$ cat src/rtl/code_seq_pkg.sv
// Shared types and constants for the code sequence sender.
package code_seq_pkg;

  localparam int unsigned NUM_W   = 3;
  localparam int unsigned STATE_W = 3;
  localparam int unsigned TIMER_W = 4;
  localparam int unsigned ATT_W   = 3;

  localparam logic [NUM_W-1:0] DEF_CODE0    = 3'b001;
  localparam logic [NUM_W-1:0] DEF_CODE1    = 3'b011;
  localparam logic [NUM_W-1:0] DEF_CODE2    = 3'b101;
  localparam logic [NUM_W-1:0] DEF_IDLE_VAL = 3'b000;

  localparam int unsigned DEF_TIMEOUT   = 4;
  localparam int unsigned DEF_MAX_RETRY = 2;

  localparam logic [ATT_W-1:0] ATT_MAX = 3'd7;

  typedef enum logic [STATE_W-1:0] {
    ST_IDLE  = 3'd0,
    ST_SEND0 = 3'd1,
    ST_SEND1 = 3'd2,
    ST_SEND2 = 3'd3,
    ST_WAIT  = 3'd4,
    ST_GAP   = 3'd5
  } state_t;

  // Saturating attempt increment.
  function automatic logic [ATT_W-1:0] att_inc(input logic [ATT_W-1:0] a);
    return (a == ATT_MAX) ? a : a + ATT_W'(1);
  endfunction

endpackage

$ cat src/rtl/seq_wait_timer.sv
// Loadable down-counter used to bound the wait for the lock's unlocked flag.
module seq_wait_timer
  import code_seq_pkg::*;
#(
  parameter int unsigned W = TIMER_W
) (
  input  logic         clk,
  input  logic         reset,
  input  logic         clear,
  input  logic         load,
  input  logic [W-1:0] load_val,
  input  logic         enable,
  output logic         expired_c
);

  logic [W-1:0] count;

  // Clear beats load beats decrement; the count parks at zero.
  always_ff @(posedge clk or posedge reset) begin
    if (reset) begin
      count <= '0;
    end else if (clear) begin
      count <= '0;
    end else if (load) begin
      count <= load_val;
    end else if (enable && (count != '0)) begin
      count <= count - W'(1);
    end
  end

  // Final wait cycle is the one in which the count reads zero.
  assign expired_c = (count == '0);

endmodule

$ cat src/rtl/code_sequence_sender.sv
// Drives the 3-digit unlock code onto the lock's number bus, then waits for
// the unlocked flag, retrying a bounded number of times before reporting fail.
module code_sequence_sender
  import code_seq_pkg::*;
#(
  parameter int unsigned      WIDTH     = NUM_W,
  parameter logic [WIDTH-1:0] CODE0     = WIDTH'(DEF_CODE0),
  parameter logic [WIDTH-1:0] CODE1     = WIDTH'(DEF_CODE1),
  parameter logic [WIDTH-1:0] CODE2     = WIDTH'(DEF_CODE2),
  parameter logic [WIDTH-1:0] IDLE_VAL  = WIDTH'(DEF_IDLE_VAL),
  parameter int unsigned      TIMEOUT   = DEF_TIMEOUT,
  parameter int unsigned      MAX_RETRY = DEF_MAX_RETRY
) (
  input  logic             clk,
  input  logic             reset,
  input  logic             start,
  input  logic             abort,
  input  logic             unlocked_in,
  output logic [WIDTH-1:0] number,
  output logic             busy,
  output logic             done,
  output logic             fail,
  output logic [ATT_W-1:0] attempts
);

  // WAIT lasts exactly TIMEOUT cycles: loaded with TIMEOUT-1, expires at zero.
  localparam logic [TIMER_W-1:0] WAIT_LOAD  = TIMER_W'(TIMEOUT - 1);
  localparam logic [ATT_W-1:0]   RETRY_LIM  = ATT_W'(MAX_RETRY);

  state_t           state;
  state_t           state_nx;
  logic [WIDTH-1:0] number_nx;
  logic             busy_nx;
  logic             done_nx;
  logic             fail_nx;
  logic [ATT_W-1:0] attempts_nx;

  logic tmr_clear;
  logic tmr_load;
  logic tmr_en;
  logic tmr_expired;

  seq_wait_timer #(
    .W (TIMER_W)
  ) u_wait_timer (
    .clk       (clk),
    .reset     (reset),
    .clear     (tmr_clear),
    .load      (tmr_load),
    .load_val  (WAIT_LOAD),
    .enable    (tmr_en),
    .expired_c (tmr_expired)
  );

  // State and all outputs registered together.
  always_ff @(posedge clk or posedge reset) begin
    if (reset) begin
      state    <= ST_IDLE;
      number   <= IDLE_VAL;
      busy     <= 1'b0;
      done     <= 1'b0;
      fail     <= 1'b0;
      attempts <= '0;
    end else begin
      state    <= state_nx;
      number   <= number_nx;
      busy     <= busy_nx;
      done     <= done_nx;
      fail     <= fail_nx;
      attempts <= attempts_nx;
    end
  end

  // Next state, next outputs and timer control.
  always_comb begin
    state_nx    = state;
    done_nx     = 1'b0;
    fail_nx     = 1'b0;
    attempts_nx = attempts;
    tmr_load    = 1'b0;
    tmr_en      = 1'b0;
    tmr_clear   = 1'b0;
    number_nx   = IDLE_VAL;
    busy_nx     = 1'b0;

    case (state)
      ST_IDLE: begin
        if (start) begin
          if (unlocked_in) begin
            done_nx     = 1'b1;
            attempts_nx = '0;
          end else begin
            state_nx    = ST_SEND0;
            attempts_nx = ATT_W'(1);
          end
        end
      end
      ST_SEND0: state_nx = ST_SEND1;
      ST_SEND1: state_nx = ST_SEND2;
      ST_SEND2: begin
        state_nx = ST_WAIT;
        tmr_load = 1'b1;
      end
      ST_WAIT: begin
        tmr_en = 1'b1;
        if (unlocked_in) begin
          state_nx = ST_IDLE;
          done_nx  = 1'b1;
        end else if (tmr_expired) begin
          if (attempts <= RETRY_LIM) begin
            state_nx = ST_GAP;
          end else begin
            state_nx = ST_IDLE;
            fail_nx  = 1'b1;
          end
        end
      end
      ST_GAP: begin
        state_nx    = ST_SEND0;
        attempts_nx = att_inc(attempts);
      end
      default: state_nx = ST_IDLE;
    endcase

    // Abort overrides everything, including a same-cycle unlock.
    if (abort && (state != ST_IDLE)) begin
      state_nx    = ST_IDLE;
      done_nx     = 1'b0;
      fail_nx     = 1'b1;
      attempts_nx = attempts;
      tmr_load    = 1'b0;
    end

    if ((state == ST_WAIT) && (state_nx != ST_WAIT)) begin
      tmr_clear = 1'b1;
    end

    case (state_nx)
      ST_SEND0: number_nx = CODE0;
      ST_SEND1: number_nx = CODE1;
      ST_SEND2: number_nx = CODE2;
      default:  number_nx = IDLE_VAL;
    endcase

    busy_nx = (state_nx != ST_IDLE);
  end

endmodule

$ cat config.mk
export PLATFORM = asap7
export DESIGN_NAME = code_sequence_sender
export DESIGN_NICKNAME = d
export VERILOG_FILES = /design/src/rtl/code_seq_pkg.sv /design/src/rtl/seq_wait_timer.sv /design/src/rtl/code_sequence_sender.sv
export SDC_FILE = /design/constraint.sdc
export NUM_CORES = 1
export LEC_CHECK = 0
export BUFFER_PORTS_ARGS = -buffer_cell BUFx2_ASAP7_75t_R
export CORE_UTILIZATION = 35
export CORNER = BC
export CTS_CLUSTER_SIZE = 40
export DETAILED_ROUTE_END_ITERATION = 10
export SYNTH_ARGS = -nofsm -noshare
export SYNTH_HDL_FRONTEND = slang
export SYNTH_HIERARCHICAL = 1
export SYNTH_MINIMUM_KEEP_SIZE = 0
export SYNTH_SLANG_ARGS = --single-unit
$ cat constraint.sdc
# times in ps, capacitances in fF
create_clock -name clk -period 650 [get_ports clk]
set_input_delay 32.5 -clock clk [delete_from_list [all_inputs] [get_ports clk]]
set_output_delay 32.5 -clock clk [all_outputs]
set_load 0.5 [all_outputs]
Word-level counts from Yosys, hierarchy flattened. Index checks and enable logic that the tools add are counted. W data, S select, Z words.

Register bits: 16. Input port bits: 5. Output and inout bits: 9.

Add/subtract/negate cells: 2. $lt $le $gt $ge: 1. Equality and inequality tests: 12. Muxes and demuxes: 28. Bitwise logic cells: 1. Reduce and logical (&&, ||, !) cells: 11.

Operators by type and width (count): $mux W3 (8); $pmux W3 S6 (1); $mux W1 (13); $eq A3 B2 Y1 const B (4); $mux W4 (3); $eq A3 B3 Y1 const B (3); $pmux W3 S3 (1); $reduce_bool A3 Y1 (3); $eq A3 B1 Y1 const B (2); $pmux W3 S2 (1); $logic_not A4 Y1 (1); $ne A2 B2 Y1 const B (2); $reduce_and A4 Y1 (1); $reduce_bool A4 Y1 (1); $sub A4 B1 Y4 const B (1); $add A3 B1 Y3 const B (1); $le A3 B2 Y1 const B (1); $logic_and A1 B1 Y1 (3); $logic_not A3 Y1 (1); $ne A3 B3 Y1 const B (1); $pmux W1 S2 (1); $reduce_bool A2 Y1 (1); $not A1 Y1 (1).

Depth between registers and ports, before layout. Gate-level depths: netlist of run 1.

Depth in word-level cells: 10. Depth in mapped cells: 9. Gate-level depth less buffers: 9.

Cells and area by module. Netlist of run 1, hierarchy kept.

Modules (own cells, without submodules): code_sequence_sender (instances 1, cells each 77, area an instance 10.060 um2, sequential area each 4.549 um2); seq_wait_timer (instances 1, cells each 29, area an instance 3.776 um2, sequential area each 1.516 um2).

Worst setup path before layout of run 1. No wires, ideal clock.

Path type: flip-flop to flip-flop. Start point: register u_wait_timer.count[1]. End point: register u_wait_timer.count[2]. Library setup time: 14.7 ps. Data arrival time: 221.0 ps. Setup slack: 414.2 ps. Cell stages (with the launch flop): 10. Clock period less this slack: 235.8 ps. Cells stage by stage: DFFASRHQNx1 -> AND4x2 -> INVx1 -> OA211x2 -> AO221x1 -> AND2x4 -> OA21x2 -> INVx1 -> OA21x2 -> OA31x2.

Longest elaborated chain between the ends: 9.

RTL lines: from (decl) (RTL line seq_wait_timer.sv:16) `logic [W-1:0] count;`; from (signal assigned) (RTL line seq_wait_timer.sv:25) `count <= load_val;`; from (signal assigned) (RTL line seq_wait_timer.sv:27) `count <= count - W'(1);`; $logic_not A4 Y1 (*) (RTL line seq_wait_timer.sv:32) `assign expired_c = (count == '0);`; named net tmr_expired (RTL line code_sequence_sender.sv:41) `logic tmr_expired;`; $mux W3 (*) (RTL line code_sequence_sender.sv:109) `end else if (tmr_expired) begin`; $mux W3 (*) (RTL line code_sequence_sender.sv:106) `if (unlocked_in) begin`; $pmux W3 S6 (*) (RTL line code_sequence_sender.sv:86) `case (state)`; $mux W3 (*) (RTL line code_sequence_sender.sv:126) `if (abort && (state != ST_IDLE)) begin`; named net state_nx[0] (RTL line code_sequence_sender.sv:31) `state_t state_nx;`; $ne A3 B3 Y1 (*) (RTL line code_sequence_sender.sv:134) `if ((state == ST_WAIT) && (state_nx != ST_WAIT)) begin`; $logic_and A1 B1 Y1 (*) (RTL line code_sequence_sender.sv:134); $mux W1 (*) (RTL line code_sequence_sender.sv:134); named net tmr_clear (RTL line code_sequence_sender.sv:38) `logic tmr_clear;`; $reduce_bool A3 Y1 (no source line) / $mux W4 (equally long branches).

The timed path passes the listed nets; every way through them passes the cells marked *. The select of a mux whose other input is x is not followed. A chain may end at the register's enable or synchronous reset.

Worst setup path after layout of run 1.
Start point: register u_wait_timer.count[3]. End point: register u_wait_timer.count[1].

Same word-level chain as after synthesis.

==> metrics, run 1 <==
DIE WIDTH 8.29 um; # IOs 14; Cell Int Power 0.105 mW; drt drc 0; sw frac 36.7%; Final Setup Violations 0; worst hold margin 11.6 ps; first-pass GRT wire length 389 um; XOR/XNOR Fraction of Synth Area 1.16%; # Max-Cap Violations 0; Routed WL 217 um; Layout Utilization 45.4%; yosys warns 33; total CTS buffers 3; PostCTS Resize Cnt 0; number of global-route vias before repair 947; Die Y 8.29 um; unique cell type count in the Yosys netlist 30; CP Cell Sequence AND4x2, INVx1, OA211x2, AO221x1, AND2x4, OA21x2, INVx1, OA211x2, AO21x1; nets@finish 142; Antenna Nets Post-Route 0; CTS tree done; Design Power 0.166 mW; ys flop type DFFASRHQNx1; fmax 4.04 GHz; CP Depth 9; final worst slack 403 ps; Synth Area per Inst 0.131 um^2; Core ar. 36.9 um^2; fin. max-slew vios 0; initial core utilization 37.5%; status finished clean; Layout area overhead 21.1%; peak fanout along the critical path 5; sequential fraction of the synthesis area 43.8%; clk slew on worst S/H paths 21 ps; largest family of logic cells by synthesized area simple AND/OR/NAND/NOR gates; Hold Path Class in2async; Clock power frac 15.0%; post-synthesis compound-gate area fraction 20.5%; Tot GR Track Use 4.39%; Reg power frac 38.7%; H-tree levels 1; Comb power frac 46.3%; initial DRC count 13; worst IR drop on VDD 0.00147 V; Synth area leader DFFASRHQNx1; Clock Path Buffers 2; Hold Violations, Final 0; RSZ-0062 raised after global routing no; critical path startpoint category flop; ant diodes 0; cells after synthesis 106; GP Congestion 0.460; delay-heaviest family, CP compound AO/OA/AOI/OAI gates; Clk Tree Root Cell BUFx2; Worst Skew 2.54 ps; synth cell count leaders INVx1 (23), DFFASRHQNx1 (16), AND3x1 (8), OA21x2 (6); share of layout cells above drive strength 1 28.7%; fill count 215; post-synthesis adder-cell area fraction 0%; CP arrival 267 ps; GRT overflow 0; Slowest-stage cell, CP DFFASRHQNx1; Worst-Margin Slew 72.2 ps; Area contributors post-synth DFFASRHQNx1 (44%), INVx1 (7.3%), AND3x1 (5.1%), OA21x2 (4.4%), OAI21x1 (4.2%); final worst-path cycle share 38.1%; I/O Buffers 13; dpl hpwl 177 um; P_leak 7.92 nW; worst path required time 669 ps; clk sinks 16; Cell Pwr Density 9930 nW/um^2; WS Path Type reg2reg; std cell rows 22; post-synthesis register bit count 16; post-place setup slack 406 ps; pin count of the biggest net entering global routing 13; Vias per Instance 5.20; Max stage delay on crit path 53 ps; Worst slew margin 77.4%; Period minus WS final 247 ps; Post-synth ARST share 100%; Buf+Inv Stages, Crit Path 2; simple-gate share of the synthesized area 22.0%; vias 936; Synth Cell Area 13.8 um^2; Worst-Skew Late Latency 32 ps; CP Capture Type flop; routed len/inst 1.21 um; area of the die 68.7 um^2; top-count cell post-synth INVx1; Detailed Routing Iterations Pass 1 2; Psw 0.0611 mW; post-synth top area share 43.8%; TNS Setup 0 ps; FF-to-FF path depth 9
power by group through the flow:
stage                     sequential (mW)  combinational, mW  clock [mW]
after detailed placement           0.0653             0.0771           0
after CTS                          0.0644             0.0774      0.0256
final                              0.0643             0.0770      0.0250
after global placement             0.0652             0.0767           0
after floorplan                    0.0592             0.0755           0
after global routing               0.0656             0.0811      0.0267
sequential cells by signal, summed over array words and instances (netlist names):
name	flops
u_wait_timer/count	4
busy	1
number	3
state	3
attempts	3
done	1
fail	1
placed cells by master, fill, tap and decap left out, drive strengths merged, types with 2 or more instances in the layout:
master	count
AND2	5
AND3	9
AND4	3
AO21	5
AOI21	4
BUF	18
DFFASRHQN	16
INV	24
NAND2	4
NOR2	3
OA21	6
OA211	2
OAI21	5
OR3	5
TIEHI	18
TIELO	2
layout make-up:
cell class / instances / area, um^2 / area share (%)
Tap cell: 44 / 1.28 / 7.66
Timing Repair Buffer: 14 / 1.02 / 6.09
Multi-Input combinational cell: 58 / 6.05 / 36.1
Inverter: 24 / 1.06 / 6.35
Sequential cell: 16 / 6.07 / 36.2
Clock buffer: 4 / 0.394 / 2.35
Tie cell: 20 / 0.875 / 5.22
per-layer routing:
metal / wire (um) / global-route usage [%]
M4: 9 / 1.10
M5: 9 / 2.30
M2: 85 / 8.82
M6: 0 / 0
M7: 0 / 0
M3: 113 / 9.18
metrics by stage:
step / cell area [um^2] / cells
global placement: 16.3 / 175
detailed placement: 16.3 / 175
finish: 16.8 / 180
floorplan: 14.6 / 123
CTS: 16.8 / 180
global route: 16.8 / 180
timing repair:
action | in CTS | in global routing
setup buffers | 0 | 0
hold buffers | 1 | 0
endpoints found under the hold margin | 4 | 0
setup endpoints to repair | 0 | 0
worst min-delay path, stage by stage:
cell   delay [ps]
BUFx2          10
BUFx2          13
INVx1          13
cell families after synthesis:
family	Yosys count
AND/OR/NAND/NOR	32
AO/OA/AOI/OAI	25
flip-flops	16
buffers and inverters	29
XOR/XNOR	1
other	3
worst paths after layout:
check                                      startpoint                    end  slack, ps
max in group asynchronous                       reset            attempts[0]        609
worst max-delay path            u_wait_timer/count[3]  u_wait_timer/count[1]        403
min in group clk                          unlocked_in                   done         16
worst min-delay path                            reset  u_wait_timer/count[3]         12
worst max register to register  u_wait_timer/count[3]  u_wait_timer/count[1]        403
worst min register to register            attempts[2]            attempts[2]         46
Power figures use the tool's default switching activity.
==> run 2: changes to the inputs <==
clock period = 240 ps   (was 650 ps; I/O delays follow)
==> metrics, run 2 (synthesis results as in run 1) <==
H-tree levels 1 (unchanged); GP Congestion 0.458 (-0.54%); Clock Path Buffers 2 (unchanged); Antenna Nets Post-Route 0 (unchanged); drt drc 0 (unchanged); clk sinks 16 (unchanged); Cell Pwr Density 26,000 nW/um^2 (+160%); P_leak 9.17 nW (+16%); # Max-Cap Violations 0 (unchanged); status finished clean; Hold Path Class in2async; fmax 4.29 GHz (+6.1%); number of global-route vias before repair 928 (-2.0%); Worst-Margin Slew 75.6 ps (+3.39 ps); total CTS buffers 3 (unchanged); Core ar. 36.9 um^2 (unchanged); area of the die 68.7 um^2 (unchanged); fin. max-slew vios 0 (unchanged); CP Capture Type flop; first-pass GRT wire length 399 um (+2.6%); worst IR drop on VDD 0.00443 V (+200%); critical path startpoint category flop; DIE WIDTH 8.29 um (unchanged); Die Y 8.29 um (unchanged); final worst-path cycle share 97.1% (+59 points); TNS Setup 0 ps (unchanged); worst path required time 261 ps (-408 ps); most frequent cells in the layout INVx1 (22), BUFx2 (19), TIEHIx1 (18), DFFASRHQNx1 (16), BUFx3 (11); commonest non-fill, non-tap cell in the layout INVx1; pin count of the biggest net entering global routing 13 (unchanged); final worst slack 6.95 ps (-396 ps); Period minus WS final 233 ps (-14.3 ps); peak fanout along the critical path 5 (unchanged); Layout area overhead 27.9%; Most flops, register u_wait_timer/count; Setup Buffers After CTS 0 (unchanged); Vias per Instance 5.16 (-0.84%); dpl hpwl 193 um (+9.3%); Final Cell Area 17.7 um^2 (+5.7%); Clk Tree Root Cell BUFx2; routed len/inst 1.21 um (+0.66%); DP Area 17.2 um^2 (+5.9%); initial core utilization 37.5% (unchanged); Hold Violations, Final 0 (unchanged); std cell rows 22 (unchanged); RSZ-0062 raised after global routing no; I/O Buffers 13 (unchanged); post-place setup slack 4.42 ps (-402 ps); Final Setup Violations 0 (unchanged); Worst-Skew Late Latency 31 ps (about the same); Worst slew margin 76.4% (-1.1 points); vias 990 (+5.8%); clk slew on worst S/H paths 20 ps (-2 ps); Detailed Routing Iterations Pass 1 2 (unchanged); # IOs 14 (unchanged); CTS tree done; CP arrival 254 ps (-13 ps); Routed WL 233 um (+7.4%); share of layout cells above drive strength 1 35.1% (+6.5 points); WS Path Type reg2reg; Tot GR Track Use 4.60% (+0.21 points); ant diodes 0 (unchanged); nets@finish 155 (+9.2%); initial DRC count 1 (-12); Worst Skew 2.37 ps (-0.172 ps); max reg flops 4 (unchanged); GRT overflow 0 (unchanged)
==> run 2: metal layers <==
layer	global-route usage, %	share of wire, %	wire length [um]
M6	0	0	0
M5	2.62	3.9	9
M7	0	0	0
M3	9.23	50	117
M4	1.10	6.4	15
M2	9.57	39	90
==> run 2: worst max-delay path, stage by stage, from the launching register on <==
cell,delay (ps)
DFFASRHQNx1,46
AND4x2,29
INVx1,11
OA211x2,25
AO221x1,27
AND2x4,18
OA21x2,20
INVx2,9
OA21x2,16
OA31x2,20
==> run 2: worst paths after layout <==
check | cells after the start | startpoint | endpoint | slack (ps)
worst max-delay path | 9 | u_wait_timer/count[2] | u_wait_timer/count[2] | 7
worst min-delay path | 4 | reset | u_wait_timer/count[2] | 4
worst max register to register | 9 | u_wait_timer/count[2] | u_wait_timer/count[2] | 7
worst min register to register | 2 | attempts[2] | attempts[2] | 52
max in group asynchronous | 3 | reset | attempts[0] | 217
min in group clk | 3 | start | attempts[2] | 8
==> run 2: layout make-up <==
type | instances | area (um^2)
Fill cell | 213 | 19.2
Sequential cell | 16 | 6.07
Multi-Input combinational cell | 58 | 6.05
Timing Repair Buffer | 27 | 2.13
Tap cell | 44 | 1.28
Inverter | 24 | 1.08
Tie cell | 20 | 0.875
Clock buffer | 3 | 0.219
==> run 2: repair_timing <==
action,in CTS,in global routing
endpoints found under the hold margin,17,0
hold buffers,3,0
resized for setup,0,1
endpoints found under the setup margin,0,3
==> run 2: report_power, final <==
group | internal, mW | switching [mW]
Sequential | 0.135 | 0.0175
Clock | 0.0171 | 0.0294
Combinational | 0.138 | 0.122
==> run 2: through the flow <==
stage               hold slack (ps)  power (mW)  std cells  util (%)
floorplan                      7.26       0.365        123         -
finish                         3.72       0.460        192      48.0
detailed placement             22.4       0.417        186      46.8
global route                   3.58       0.479        192      48.0
global placement               22.5       0.414        186      46.8
CTS                            3.67       0.463        192      47.9
==> run 3: changes to the inputs <==
CORE_ASPECT_RATIO = 0.7   (was default)
GPL_TIMING_DRIVEN = 0   (was default)
==> metrics, run 3 (synthesis results as in run 1) <==
Antenna Nets Post-Route 0 (unchanged); Hold Violations, Final 0 (unchanged); Worst-Margin Slew 72.7 ps (-2.89 ps); max layer used M5; most frequent cells in the layout INVx1 (21), BUFx2 (20), TIEHIx1 (18), DFFASRHQNx1 (16), AND3x1 (8); Worst slew margin 77.3% (+0.90 points); vias 1,000 (+1.0%); initial core utilization 36.2% (-1.3 points); max reg flops 4 (unchanged); Clock Path Buffers 2 (unchanged); area of the die 69.1 um^2 (+0.58%); Worst Skew 2.57 ps (+0.196 ps); CTS tree done; I/O Buffers 12 (-1); dpl hpwl 186 um (-3.6%); worst path required time 261 ps (about the same); Clk Tree Root Cell BUFx2; pin count of the biggest net entering global routing 13 (unchanged); Final Setup Violations 0 (unchanged); DIE WIDTH 9.51 um (+15%); peak fanout along the critical path 5 (unchanged); fin. max-slew vios 0 (unchanged); Most flops, register u_wait_timer/count; Max stage delay on crit path 52 ps (+6 ps); GRT overflow 0 (unchanged); Slowest-stage cell, CP DFFASRHQNx1; Period minus WS final 235 ps (+2.02 ps); M3 wire length 108 um (-7.7%); Hold Path Class in2async; delay-heaviest family, CP compound AO/OA/AOI/OAI gates; Vias per Instance 5.43 (+5.4%); Layout area overhead 26.2%; Finished Layout Cells 184 (-4.2%); # IOs 14 (unchanged); TNS Setup 0 ps (unchanged); CP arrival 256 ps (+2 ps); clk slew on worst S/H paths 20 ps (about the same); # Max-Cap Violations 0 (unchanged); Tot GR Track Use 4.62% (+0.012 points); Layout Utilization 45.7% (-2.3 points); H-tree levels 1 (unchanged); initial DRC count 24 (+23); Die Y 7.26 um (-12%); routed len/inst 1.29 um (+6.6%); critical path startpoint category flop; std cell rows 19 (-14%); drt drc 0 (unchanged); first-pass GRT wire length 400 um (+0.25%); status finished clean; Buf+Inv Stages, Crit Path 2 (unchanged); ant diodes 0 (unchanged); Core ar. 38.2 um^2 (+3.6%); clk sinks 16 (unchanged); Worst-Skew Late Latency 32 ps (about the same); wire length on M2 98 um (+8.9%); CP Cell Sequence AND4x2, INVx2, OA211x2, AO221x1, AND2x4, OA21x2, INVx2, OA21x2, OA31x2; Design Power 0.471 mW (+2.4%); Detailed Routing Iterations Pass 1 2 (unchanged); commonest non-fill, non-tap cell in the layout INVx1; placed cell count 173 (-7.0%); WS Path Type reg2reg; wire length on M4 21 um (+40%); final worst-path cycle share 97.9% (+0.84 points); Routed WL 238 um (+2.1%); CP Capture Type flop; fill count 207 (-2.8%); Cell Pwr Density 27,000 nW/um^2 (+3.7%); number of global-route vias before repair 946 (+1.9%); GP Congestion 0.481 (+5.1%); worst IR drop on VDD 0.00451 V (+1.9%); total CTS buffers 3 (unchanged); share of layout cells above drive strength 1 34.9% (-0.20 points); nets@finish 153 (-1.3%); P_leak 9.04 nW (-1.4%); fmax 4.25 GHz (-0.86%)
run 3: path summary, 6_finish.rpt:
check                                      start               endpoint  slack (ps)  cells past startpoint
max                        u_wait_timer/count[3]  u_wait_timer/count[2]           5                      9
min                                        reset  u_wait_timer/count[3]           5                      4
max reg2reg                u_wait_timer/count[3]  u_wait_timer/count[2]           5                      9
min reg2reg                          attempts[2]            attempts[2]          46                      1
max in group asynchronous                  reset            attempts[0]         219                      3
min in group clk                           start            attempts[2]           8                      3
run 3: cell type report:
class / count / area, um^2 / share of cell area (%)
buffer: 5 / 0.525 / 3.01
clock buffer: 3 / 0.219 / 1.25
inverter: 24 / 1.09 / 6.26
multi-input combinational: 58 / 6.05 / 34.6
sequential: 16 / 6.07 / 34.7
tap: 38 / 1.11 / 6.34
tie: 20 / 0.875 / 5.01
timing repair buffer: 20 / 1.53 / 8.76
run 3: tightest hold or removal path, stage by stage:
cell and delay (ps):
BUFx2 10, BUFx2 13, BUFx2 12, INVx1 13
run 3: through the flow:
step	hold WS [ps]	worst slack, ps	cell area (um^2)
4_1_cts	4.24	1.98	17.3
6_report	5.03	4.93	17.5
3_5_place_dp	22.7	-6.25	16.6
2_1_floorplan	7.26	4.25	14.6
5_1_grt	3.97	-0.368	17.5
3_3_place_gp	22.6	-4.52	16.6
run 3: metal layers:
metal | up-vias | global-route usage, %
M1 | 402 | -
M2 | 537 | 10.6
M3 | 51 | 8.45
M4 | 10 | 1.44
M5 | 0 | 2.35
M6 | 0 | 0
M7 | - | 0
run 3: where the power goes:
group / leakage [nW] / switching [mW] / internal (mW)
registers: 1.72 / 0.0222 / 0.135
logic: 7.19 / 0.122 / 0.145
clock network: 0.130 / 0.0297 / 0.0171
run 3: repair_timing:
action | CTS | global route
setup buffers | 3 | 2
pin swaps | 2 | 3
cloned | 0 | 0
setup endpoints to repair | 3 | 2
hold endpoints to repair | 17 | 0
hold buffers | 3 | 0
gates resized for setup | 1 | 1
